==> src/rtl/fetch_pkg.sv <==
// fetch_pkg: shared widths, constants and the prefetch queue entry type for the fetch unit
package fetch_pkg;
  localparam int WORD_W = 32;
  localparam logic [WORD_W-1:0] PC_INC = 32'd4;
  localparam logic [WORD_W-1:0] NOP_INST = 32'h0000_0000;
  typedef struct packed {
    logic [WORD_W-1:0] inst;
    logic [WORD_W-1:0] pc;
  } fetch_entry_t;
endpackage

==> src/rtl/fetch_queue.sv <==
// fetch_queue: first-word-fall-through FIFO of fetch entries with wrap-around pointers; flush beats push
module fetch_queue
  import fetch_pkg::*;
#(
  parameter int DEPTH = 4
) (
  input  logic                   clk,
  input  logic                   flush,
  input  logic                   push,
  input  logic                   pop,
  input  fetch_entry_t           din,
  output fetch_entry_t           head,
  output logic [$clog2(DEPTH):0] count
);
  localparam int AW = $clog2(DEPTH);
  fetch_entry_t r_mem [DEPTH];
  logic [AW-1:0] r_wp, r_rp;
  logic [AW:0] r_cnt;
  always_ff @(posedge clk)
    if (push && !flush) r_mem[r_wp] <= din;
  always_ff @(posedge clk)
    if (flush) begin
      r_wp <= '0;
      r_rp <= '0;
      r_cnt <= '0;
    end else begin
      r_wp <= r_wp + AW'(push);
      r_rp <= r_rp + AW'(pop);
      r_cnt <= r_cnt + (AW+1)'(push) - (AW+1)'(pop);
    end
  assign head = r_mem[r_rp];
  assign count = r_cnt;
endmodule

==> src/rtl/fetch_prefetch_unit.sv <==
// fetch_prefetch_unit: PC/imem request generator with prefetch queue feeding IF_ID; FETCH_BYPASS_EN lets a response skip an empty queue
module fetch_prefetch_unit
  import fetch_pkg::*;
#(
  parameter int          QUEUE_DEPTH = 4,
  parameter logic [31:0] RESET_PC    = 32'h0,
  parameter int          IMEM_AW     = 10
) (
  input  logic                         clk,
  input  logic                         reset,
  output logic                         imem_rd_en,
  output logic [IMEM_AW-1:0]           imem_addr,
  input  logic [31:0]                  imem_rdata,
  input  logic                         stall_flag,
  input  logic                         redirect_valid,
  input  logic [31:0]                  redirect_pc,
  output logic                         inst_valid,
  output logic [31:0]                  inst_out,
  output logic [31:0]                  pc_out,
  output logic [31:0]                  pc_plus4_out,
  output logic [$clog2(QUEUE_DEPTH):0] queue_count
);
  logic [31:0] r_pc, r_issue_pc, r_last_pc;
  logic r_inflight;
  logic w_flush, w_ret, w_byp, w_push, w_pop, w_has;
  fetch_entry_t w_head;
  assign w_flush = reset || redirect_valid;
  assign w_ret = r_inflight && !w_flush;
`ifdef FETCH_BYPASS_EN
  assign w_byp = w_ret && queue_count == '0 && !stall_flag;
`else
  assign w_byp = 1'b0;
`endif
  assign w_has = queue_count != '0;
  assign w_push = w_ret && !w_byp;
  assign w_pop = w_has && !stall_flag && !w_flush;
  assign imem_rd_en = !w_flush && (32'(queue_count) + 32'(r_inflight)) < 32'(QUEUE_DEPTH);
  assign imem_addr = r_pc[IMEM_AW+1:2];
  assign inst_valid = w_has || w_byp;
  assign inst_out = w_byp ? imem_rdata : w_has ? w_head.inst : NOP_INST;
  assign pc_out = w_byp ? r_issue_pc : w_has ? w_head.pc : r_last_pc;
  assign pc_plus4_out = pc_out + PC_INC;
  fetch_queue #(.DEPTH(QUEUE_DEPTH)) u_queue (
    .clk  (clk),
    .flush(w_flush),
    .push (w_push),
    .pop  (w_pop),
    .din  ('{inst: imem_rdata, pc: r_issue_pc}),
    .head (w_head),
    .count(queue_count)
  );
  always_ff @(posedge clk)
    if (reset) begin
      r_pc <= RESET_PC;
      r_issue_pc <= '0;
      r_last_pc <= '0;
      r_inflight <= 1'b0;
    end else begin
      r_inflight <= imem_rd_en;
      r_last_pc <= pc_out;
      if (redirect_valid) r_pc <= redirect_pc & ~32'h3;
      else if (imem_rd_en) begin
        r_pc <= r_pc + PC_INC;
        r_issue_pc <= r_pc;
      end
    end
endmodule

==> config.mk <==
export PLATFORM = ihp-sg13g2
export DESIGN_NAME = fetch_prefetch_unit
export DESIGN_NICKNAME = d
export VERILOG_FILES = /design/src/rtl/fetch_pkg.sv /design/src/rtl/fetch_queue.sv /design/src/rtl/fetch_prefetch_unit.sv
export SDC_FILE = /design/constraint.sdc
export NUM_CORES = 1
export LEC_CHECK = 0
export BUFFER_PORTS_ARGS = -buffer_cell sg13g2_buf_2
export CAP_MARGIN = 20
export CORE_MARGIN = 25
export CORE_UTILIZATION = 25
export DETAILED_ROUTE_END_ITERATION = 8
export PLACE_DENSITY = 0.39
export SYNTH_ARGS = -nofsm -noshare
export SYNTH_HDL_FRONTEND = slang
export SYNTH_SLANG_ARGS = --single-unit
==> constraint.sdc <==
create_clock -name clk -period 2.1 [get_ports clk]
set_input_delay 0.42 -clock clk [delete_from_list [all_inputs] [get_ports clk]]
set_output_delay 0.42 -clock clk [all_outputs]
set_load 0.01 [all_outputs]
==> results of run 1 <==
registers in the layout (all words and copies together), names as in the netlist:
signal	cells
r_inflight	1
r_issue_pc	30
r_last_pc	32
r_pc	30
u_queue.count	3
u_queue.r_mem	248
u_queue.r_rp	2
u_queue.r_wp	2
per-stage QoR:
stage | instances | utilization | setup TNS, ps | hold WS [ps]
floorplan | 1663 | - | 0 | 283.0
global placement | 1927 | 0.2938 | -2014 | 308.3
detailed placement | 1927 | 0.2938 | -2343 | 309.3
CTS | 1994 | 0.3179 | -7421 | 254.9
global route | 2008 | 0.3201 | -10440 | 277.3
finish | 2008 | 0.3201 | -5362 | 314.1
worst min path at each step:
stage	slack [ps]	depth (start not counted)	start	endpoint
after floorplan	280	2	r_pc[31]	r_issue_pc[31]
after global placement	310	1	u_queue.r_mem[1][20]	u_queue.r_mem[1][20]
after detailed placement	310	1	u_queue.r_mem[0][44]	u_queue.r_mem[0][44]
after CTS	250	3	redirect_pc[8]	r_pc[8]
after global routing	280	3	redirect_pc[6]	r_pc[6]
final	310	1	u_queue.r_mem[0][5]	u_queue.r_mem[0][5]
worst register-to-register path: stages, from the launching register on:
cell and delay [ps]:
dfrbpq_1 280, and4_1 240, nand4_1 170, or4_1 290, buf_1 160, nor4_1 210, xnor2_1 140, a21oi_1 80
cell families (layout without fill, tap and decap cells):
| group | Yosys count | count (layout) | share of synthesized area |
|---|---|---|---|
| other | 1 | 348 | 0.0002403 |
| DFF | 348 | 348 | 0.5644 |
| buffers and inverters | 147 | 492 | 0.04175 |
| xor gates and xnor gates | 41 | 41 | 0.01970 |
| and+or+nand+nor | 326 | 326 | 0.09395 |
| muxes | 336 | 336 | 0.2428 |
| AOI/OAI and AO/OA | 117 | 117 | 0.03711 |
report_power, final:
| group | switching (W) | internal [W] | total, W |
|---|---|---|---|
| clock network | 0.00208 | 0.00395 | 0.00604 |
| logic | 0.000352 | 0.000423 | 0.000775 |
| registers | 0.000123 | 0.00937 | 0.00949 |
| total | 0.00256 | 0.0137 | 0.0163 |
placed cells by master, fill, tap and decap left out, types with 6 or more instances in the layout:
| cell type | instances |
|---|---|
| xnor2_1 | 24 |
| o21ai_1 | 27 |
| tiehi | 348 |
| dfrbpq_1 | 346 |
| a21oi_1 | 66 |
| inv_1 | 28 |
| mux2_1 | 273 |
| nor3_1 | 15 |
| buf_2 | 206 |
| buf_4 | 16 |
| nand2_1 | 100 |
| nor4_1 | 6 |
| mux4_1 | 62 |
| nand3_1 | 30 |
| buf_8 | 13 |
| and2_1 | 76 |
| buf_16 | 62 |
| nor2_1 | 39 |
| xor2_1 | 17 |
| buf_1 | 164 |
| nand4_1 | 15 |
| nor4_2 | 7 |
| a22oi_1 | 12 |
cell type report:
cell class | instances | share of cell area
clock buffers | 57 | 0.06767
clock inverters | 1 | 0.0002849
inverters | 30 | 0.004654
multi-input cells | 820 | 0.3149
flip-flops and latches | 348 | 0.4463
tie cells | 348 | 0.06610
repair buffers | 404 | 0.1001
routing by layer:
layer	share of wire	vias to the layer above	global-route usage	routed length (um)
Metal4	0.0041	0	0	273
Metal5	0	-	0	0
Metal2	0.50	4979	0.1205	33040
Metal1	-	6041	-	-
Metal3	0.50	50	0.09787	32840
what timing repair did:
action,4_1_cts,5_1_grt
setup buffers,9,15
gates resized for setup,40,22
endpoints found under the setup margin,59,51
pin swaps,18,12
==> reports/qor.txt, run 1 <==
CP Capture Type = output pin
Hold Buf Count CTS = 0
Critical Path Sink = pc_plus4_out[21]
Core area = 119400 um2
Overall routing resource usage = 0.05416
Total number of vias = 11070
WP depth = 12
Drt drc = 0
CP required = 1680 ps
Worst Tran Pin Value = 463.4 ps
VDD IR max = 6.769 mV
Die X = 397.6 um
Slowest stage delay, CP = 270 ps
Worst Hold Class = reg2reg
Setup WS pre-CTS = -129.4 ps
H-tree depth = 3
DRT iter0 DRCs = 439
Largest cells by area after synthesis = dfrbpq_1 56%, mux2_1 16%, mux4_1 7.8%
Status = complete, but fails checks
Grt ovf = 0
Worst Clk Skew = 6.723 ps
Worst path arrival time = 1970 ps
Slew margin rel. = 0.8152
Maxcap violations = 0
Post-layout power = 0.01630 W
Die height = 397.6 um
Worst Path Max Fanout = 6
RSZ-0062 raised after global routing = true
Pwr dens = 426.7 nW/um2
Synth Register Bits = 348
Buffers & Inverters on Critical Path = 6
Netlist cell types = 35
Setup CP Type = reg2out
Ys Warns = 1
Launch point of the worst reg-to-reg path = r_pc[3]
Fin. max-slew vios = 0
Min Tclk post-route = 2394 ps
Clock latency on the worst-skew pair = 290 ps
Syn Area/Cell = 22.95 um2
Worst path cell trace = buf_8, buf_4, mux4_1, nand3_1, buf_1, a22oi_1, buf_2, nand3_1, buf_4, nor4_2, xor2_1, buf_2
R2R setup slack = 410 ps
Worst-path clk slew = 20 ps
Launch point of the worst path = u_queue.r_rp[0]
Fin crit share = 1.140
DP Wirelength = 51250 um
Final Instance Area = 38210 um2
Fin nets = 2073
Die area = 158100 um2
Worst r2r path cells = 7
Root Buffer = buf_16
Rows = 91
Fraction of layout cells with a size suffix above 1 = 0.1643
FF+latch area = 17050 um2
Placed inst area = 35070 um2
Crit path max-delay family = buffers and inverters
First-pass GRT wire length = 97830 um
I/O pin total = 179
Clock sink total = 348
Vias in the first global route = 12537
Synth-to-Final Area Change = 26.50%
Area of the multi-input gates = 12030 um2
Max-fanout violation count = 0
Largest net degree at the start of global routing = 9
Cell taking the most area after synthesis = dfrbpq_1
PortBufs = 176
Capturing point of the worst reg2reg path = r_pc[31]
Tap cell instance count = 0
Diode count = 0
Layout fillers = 7671
Routed wire length = 66160 um
Seq/Total Area, Yosys = 0.5644
Final Hold Viols = 0
Wire per inst = 32.95 um
Placer congestion estimate = 0.5199
F_max = 417.7 MHz
CTS tree = built
Setup WS post-layout = -294.3 ps
Final setup fails = 25
CTS Buffer Depth = 3
DRT Pass-1 Iters = 4
Yosys top cell area share = 0.5644
Failing checks = negative setup slack
CP Launch Type = flop
Most numerous cell in the Yosys netlist = dfrbpq_1
Post-route ant nets = 0
CTS buffer count = 53
Post-synth top flop = dfrbpq_1
Initial Util = 0.2530
Area of the mapped netlist = 30200 um2
Initial antenna violation count = 0
Post-Syn Instances = 1316
Most frequent cells after synthesis = 348 x dfrbpq_1, 274 x mux2_1, 105 x nand2_1
Slowest-stage cell, CP = mux4_1
Leak pwr = 5294 nW
Drt via density = 5.513
(Power assumes the default switching activity.)
==> run 2: changes to the inputs <==
--- a/config.mk
+++ b/config.mk
@@ -14,3 +14,4 @@
 export SYNTH_ARGS = -nofsm -noshare
 export SYNTH_HDL_FRONTEND = slang
 export SYNTH_SLANG_ARGS = --single-unit
+export TNS_END_PERCENT = 5
==> run 2 against run 1 <==
Compared with the run above:
- die area unchanged
- flip-flop and latch count unchanged
- highest routed layer unchanged
- via count decreased by 0.76%
- final cell count decreased by 0.60%
- the run still ends with negative setup slack unresolved
- utilization decreased by 0.20 points
- non-clock buffer count decreased by 12
- worst hold slack about the same
- global-route usage about the same
- register-to-register slack about the same
- maximum frequency decreased by 0.96%
- design area decreased by 0.61%
==> reports/qor.txt, run 2 (same netlist as run 1, synthesis figures left out) <==
Min Tclk post-route = 2417 ps (+23.19 ps)
Synth-to-Final Area Change = 25.73%
DRT iter0 DRCs = 441 (+0.46%)
Fin crit share = 1.151 (+0.01104)
Maxcap violations = 0 (unchanged)
Root Buffer = buf_16
Fin nets = 2061 (-0.58%)
Clock latency on the worst-skew pair = 290 ps (about the same)
Fraction of layout cells with a size suffix above 1 = 0.1583 (-0.006026)
Die X = 397.6 um (unchanged)
Worst-path clk slew = 20 ps (about the same)
Clock sink total = 348 (unchanged)
Routed wire length = 66040 um (-0.18%)
R2R setup slack = 410 ps (about the same)
Int Power = 0.01374 W (about the same)
PortBufs = 176 (unchanged)
CTS buffer count = 53 (unchanged)
Tap cell instance count = 0 (unchanged)
First-pass GRT wire length = 97680 um (-0.16%)
Failing checks = negative setup slack
Total number of vias = 10986 (-0.76%)
Final setup fails = 24 (-4.0%)
Worst Hold Launch = u_queue.r_mem[0][5]
Metal4 Wirelength = 281 um (+2.9%)
CTS Buffer Depth = 3 (unchanged)
H-tree depth = 3 (unchanged)
Worst Tran Pin Value = 466.5 ps (+3.172 ps)
Placer congestion estimate = 0.5199 (unchanged)
Setup WS post-layout = -317.5 ps (-23.19 ps)
Slowest stage delay, CP = 190 ps (-80 ps)
Slowest-stage cell, CP = dfrbpq_2
Worst Clk Skew = 6.005 ps (-0.7187 ps)
Max-fanout violation count = 0 (unchanged)
Slew margin rel. = 0.8139 (-0.001265)
Vias in the first global route = 12506 (-0.25%)
WL Metal3 = 32800 um (-0.11%)
Capturing point of the worst reg2reg path = r_pc[31]
Most flops, register = u_queue.r_mem
Top cell by count, worst path = buf_2
F_max = 413.7 MHz (-0.96%)
Min-Delay Endpoint = u_queue.r_mem[0][5]
Number of flip-flops in the largest register = 248 (unchanged)
Worst path cell trace = buf_8, buf_4, buf_8, mux4_1, nand3_1, a22oi_1, buf_2, buf_1, nand2_1, buf_2, or4_1, a21oi_1, buf_2
Placed cell count = 1927 (unchanged)
Initial Util = 0.2530 (unchanged)
Commonest non-fill, non-tap cells in the layout = 348 x tiehi, 347 x dfrbpq_1, 273 x mux2_1
Worst path arrival time = 2000 ps (+30 ps)
Worst Hold Class = reg2reg
DP Wirelength = 51250 um (unchanged)
I/O pin total = 179 (unchanged)
Status = complete, but fails checks
RSZ-0062 raised after global routing = true
Clk pwr share = 0.370 (about the same)
Pwr dens = 429.1 nW/um2 (+0.56%)
CP Launch Type = flop
Sequential share of power = 0.582 (about the same)
CP Capture Type = output pin
Hold Buf Count CTS = 0 (unchanged)
Wire per inst = 33.09 um (+0.42%)
Die height = 397.6 um (unchanged)
Metal2 wire length = 32960 um (-0.26%)
Launch point of the worst reg-to-reg path = r_pc[3]
Largest regs = u_queue.r_mem: 248 flops, r_last_pc: 32 flops
WP depth = 13 (+1)
Crit path max-delay family = buffers and inverters
Buffers & Inverters on Critical Path = 7 (+1)
Post-route ant nets = 0 (unchanged)
Setup CP Type = reg2out
Die area = 158100 um2 (unchanged)
Comb pwr share = 0.047 (about the same)
Drt drc = 0 (unchanged)
Drt via density = 5.504 (-0.16%)
Leak pwr = 5303 nW (+0.17%)
Diode count = 0 (unchanged)
CTS tree = built
Rows = 91 (unchanged)
Hold path depth = 1 (unchanged)
Net Sw Frac = 0.1567 (-0.0002863)
Post-layout power = 0.01630 W (about the same)
Fin cells = 1996 (-0.60%)
CP required = 1680 ps (about the same)
Fin. max-slew vios = 0 (unchanged)
Final Hold Viols = 0 (unchanged)
Commonest non-fill, non-tap cell in the layout = tiehi
DRT Pass-1 Iters = 4 (unchanged)
Worst Path Max Fanout = 6 (unchanged)
Initial antenna violation count = 0 (unchanged)
Core area = 119400 um2 (unchanged)
Net load switching power = 0.002553 W (-0.24%)
Largest net degree at the start of global routing = 9 (unchanged)
Setup WS pre-CTS = -129.4 ps (unchanged)
VDD IR max = 6.768 mV (about the same)
Worst r2r path cells = 7 (unchanged)
Overall routing resource usage = 0.05411 (about the same)
Grt ovf = 0 (unchanged)
[run 2: changes by cell type in the layout (fill, tap and decap cells not counted), sizes merged]
cell  delta
buf     -12
[run 2: worst reg2reg max path: stages (launching register included)]
cell      delay (ps)
dfrbpq_1         280
and4_1           240
nand4_1          170
or4_1            280
buf_1            160
nor4_1           210
xnor2_1          140
a21oi_1           80
[run 2: how the worst max path moves through the flow]
stage | from | to | slack [ps]
4_1_cts | u_queue.r_rp[0] | pc_plus4_out[21] | -390
3_3_place_gp | u_queue.r_rp[0] | inst_out[10] | -120
5_1_grt | u_queue.r_rp[0] | pc_plus4_out[21] | -550
3_5_place_dp | u_queue.r_rp[0] | inst_out[10] | -130
6_report | u_queue.r_rp[0] | pc_plus4_out[25] | -320
2_1_floorplan | u_queue.count[0] | pc_plus4_out[28] | 80
[run 2: layout make-up]
class / instances / area [um2]
clock buffer: 57 / 2586
clock inverter: 1 / 10.89
fill: 7687 / 81400
inverter: 30 / 168.7
multi-input combinational: 820 / 12000
sequential: 348 / 17050
tie: 348 / 2526
timing repair buffer: 392 / 3638
[run 2: what timing repair did]
item	in CTS	in global routing
pin swaps	6	14
cloned	0	0
setup buffers	6	6
setup endpoints to repair	59	52
resized for setup	27	21
[run 2: per-layer routing]
| metal | track usage | part of all wire | vias to the layer above |
|---|---|---|---|
| Metal1 | - | - | 6018 |
| Metal2 | 0.1204 | 0.50 | 4923 |
| Metal3 | 0.09781 | 0.50 | 45 |
| Metal4 | 0 | 0.0043 | 0 |
| Metal5 | 0 | 0 | - |
[run 2: power groups by stage]
stage	clock network [W]	registers, W	logic, W
after floorplan	0	0.00951	0.000549
final	0.00603	0.00949	0.000771
after detailed placement	0	0.00957	0.000775
after global routing	0.00640	0.00952	0.000869
after CTS	0.00616	0.00950	0.000785
after global placement	0	0.00957	0.000772
[run 2: through the flow]
stage               cell area, um2  utilization  TNS (ps)  hold slack (ps)
CTS                          37840       0.3170     -8043            254.9
floorplan                    32720            -         0            283.0
detailed placement           35070       0.2938     -2343            309.3
global route                 37980       0.3181    -10600            277.3
finish                       37980       0.3181     -5106            314.1
global placement             35070       0.2938     -2014            308.3
==> run 3: changes to the inputs <==
--- a/config.mk
+++ b/config.mk
@@ -14,4 +14,4 @@
 export SYNTH_ARGS = -nofsm -noshare
 export SYNTH_HDL_FRONTEND = slang
 export SYNTH_SLANG_ARGS = --single-unit
-export TNS_END_PERCENT = 5
+export TNS_END_PERCENT = 10
==> run 3 against run 2 <==
Compared with the run above:
- the flow still finishes with violations (negative setup slack)
- clock skew about the same
- clock-buffer cell count unchanged
- sequential share of layout area about the same
- flip-flop and latch count unchanged
- die area unchanged
- critical path depth down 1
- non-clock buffer count unchanged
- final cell count unchanged
- combinational power about the same
==> reports/qor.txt, run 3 (same netlist as run 1, synthesis figures left out) <==
Status = complete, but fails checks
Failing checks = negative setup slack
Slowest stage delay, CP = 190 ps (about the same)
Routed wire length = 66110 um (about the same)
Maxcap violations = 0 (unchanged)
Total number of vias = 11002 (+0.15%)
H-tree depth = 3 (unchanged)
Placed inst area = 35070 um2 (unchanged)
Worst path cell trace = buf_8, buf_4, buf_8, mux4_1, nand3_1, nand2_1, nand4_1, buf_8, buf_1, nor4_2, xor2_1, buf_2
R2R setup slack = 410 ps (about the same)
Net load switching power = 0.002555 W (about the same)
Max-fanout violation count = 0 (unchanged)
DRT iter0 DRCs = 432 (-2.0%)
RSZ-0062 raised after global routing = true
CTS buffer count = 53 (unchanged)
Placed cell count = 1927 (unchanged)
Fin crit share = 1.134 (-0.01762)
Largest regs = u_queue.r_mem: 248 flops, r_last_pc: 32 flops
Post-layout power = 0.01630 W (about the same)
F_max = 420.1 MHz (+1.6%)
Top Metal Used = Metal4
Hold path depth = 1 (unchanged)
Metal4 Wirelength = 305 um (+8.5%)
Die X = 397.6 um (unchanged)
Setup WS post-layout = -280.5 ps (+37.00 ps)
DRT Pass-1 Iters = 4 (unchanged)
I/O pin total = 179 (unchanged)
Most flops, register = u_queue.r_mem
Initial Util = 0.2530 (unchanged)
Fin cells = 1996 (unchanged)
Post-route ant nets = 0 (unchanged)
Worst Tran Pin Value = 467.6 ps (+1.090 ps)
Synth-to-Final Area Change = 25.87%
Drt drc = 0 (unchanged)
Largest net degree at the start of global routing = 9 (unchanged)
Layout fillers = 7686 (-0.013%)
Worst r2r path cells = 7 (unchanged)
Net Sw Frac = 0.1568 (about the same)
Wire per inst = 33.12 um (about the same)
Smallest hold slack = 314.1 ps (+0.004000 ps)
Comb pwr share = 0.047 (about the same)
Top cell by count, worst path = buf_8
Leak pwr = 5301 nW (about the same)
Crit path max-delay family = buffers and inverters
PortBufs = 176 (unchanged)
Worst Hold Launch = u_queue.r_mem[0][5]
Vias in the first global route = 12520 (+0.11%)
Tap cell instance count = 0 (unchanged)
Final Instance Area = 38020 um2 (+0.11%)
Fin. max-slew vios = 0 (unchanged)
Drt via density = 5.512 (+0.15%)
Capturing point of the worst reg2reg path = r_pc[31]
Root Buffer = buf_16
Min Tclk post-route = 2380 ps (-37.00 ps)
Die area = 158100 um2 (unchanged)
Area of the multi-input gates = 11990 um2 (about the same)
Fraction of layout cells with a size suffix above 1 = 0.1583 (unchanged)
Clock latency on the worst-skew pair = 290 ps (about the same)
Min-Delay Endpoint = u_queue.r_mem[0][5]
Grt ovf = 0 (unchanged)
Die height = 397.6 um (unchanged)
FF+latch area = 17050 um2 (about the same)
Number of flip-flops in the largest register = 248 (unchanged)
Commonest non-fill, non-tap cells in the layout = 348 x tiehi, 346 x dfrbpq_1, 273 x mux2_1
Rows = 91 (unchanged)
VDD IR max = 6.769 mV (about the same)
Placer congestion estimate = 0.5199 (unchanged)
Sequential share of power = 0.582 (about the same)
Commonest non-fill, non-tap cell in the layout = tiehi
CP required = 1680 ps (about the same)
Diode count = 0 (unchanged)
Final Hold Viols = 0 (unchanged)
Core area = 119400 um2 (unchanged)
Worst Path Max Fanout = 8 (+2)
Pwr dens = 428.7 nW/um2 (about the same)
Final setup fails = 24 (unchanged)
Overall routing resource usage = 0.05415 (about the same)
Fin nets = 2061 (unchanged)
Metal2 wire length = 32930 um (about the same)
Launch point of the worst reg-to-reg path = r_pc[3]
CP Capture Type = output pin
Worst Clk Skew = 6.141 ps (+0.1368 ps)
CP Launch Type = flop
Slowest-stage cell, CP = dfrbpq_2
CTS Buffer Depth = 3 (unchanged)
Setup WS pre-CTS = -129.4 ps (unchanged)
Clk pwr share = 0.370 (about the same)
Initial antenna violation count = 0 (unchanged)
Worst Hold Class = reg2reg
Buffers & Inverters on Critical Path = 6 (-1)
Setup CP Type = reg2out
Clock sink total = 348 (unchanged)
DP Wirelength = 51250 um (unchanged)
Slew margin rel. = 0.8135 (about the same)
First-pass GRT wire length = 97760 um (about the same)
Worst path arrival time = 1960 ps (-40 ps)
WL Metal3 = 32870 um (+0.20%)
CTS tree = built
Int Power = 0.01374 W (about the same)
Worst-path clk slew = 20 ps (about the same)
==> run 3: cell count changes in the layout (fill, tap and decap cells not counted), moves of 2 or more <==
| cell | before | now |
|---|---|---|
| and2_1 | 76 | 78 |
| buf_1 | 157 | 155 |
| buf_8 | 15 | 13 |
| buf_16 | 59 | 61 |
| and2_2 | 2 | 0 |
==> run 3: layout make-up <==
cell class                 count  share of cell area
clock buffer                  57             0.06801
timing repair buffer         392             0.09707
sequential                   348              0.4485
multi-input combinational    820              0.3153
inverter                      30            0.004438
clock inverter                 1           0.0002863
tie                          348             0.06643
==> run 3: power by group through the flow <==
stage	registers [W]	clock network, W	logic [W]
after detailed placement	0.00957	0	0.000775
after global placement	0.00957	0	0.000772
after floorplan	0.00951	0	0.000549
final	0.00949	0.00604	0.000771
after CTS	0.00950	0.00616	0.000785
after global routing	0.00952	0.00640	0.000871
==> run 3: layer usage <==
metal   global-route usage  up-vias
Metal1                   -     6017
Metal2              0.1205     4932
Metal3             0.09781       53
Metal4                   0        0
Metal5                   0        -
==> run 3: timing repair <==
action | in CTS | in global routing
pin swaps | 11 | 7
gates resized for setup | 32 | 16
setup endpoints to repair | 59 | 51
setup buffers | 7 | 4
hold buffers | 0 | 0
==> run 3: metrics by stage <==
step	utilization	setup TNS (ps)
finish	0.3185	-4794
global route	0.3185	-10320
CTS	0.3174	-7559
detailed placement	0.2938	-2343
global placement	0.2938	-2014
floorplan	-	0
==> run 3: worst register-to-register path, stage delays in order (launching register included) <==
cell      delay, ps
dfrbpq_1        280
and4_1          240
nand4_1         170
or4_1           280
buf_1           160
nor4_1          210
xnor2_1         140
a21oi_1          80
==> run 3: worst max-delay path by stage <==
stage / startpoint / endpoint / cells after the start
finish: u_queue.r_rp[0] / pc_plus4_out[28] / 12
global route: u_queue.r_rp[0] / pc_plus4_out[21] / 11
CTS: u_queue.r_rp[0] / pc_plus4_out[30] / 11
detailed placement: u_queue.r_rp[0] / inst_out[10] / 7
global placement: u_queue.r_rp[0] / inst_out[10] / 7
floorplan: u_queue.count[0] / pc_plus4_out[28] / 12
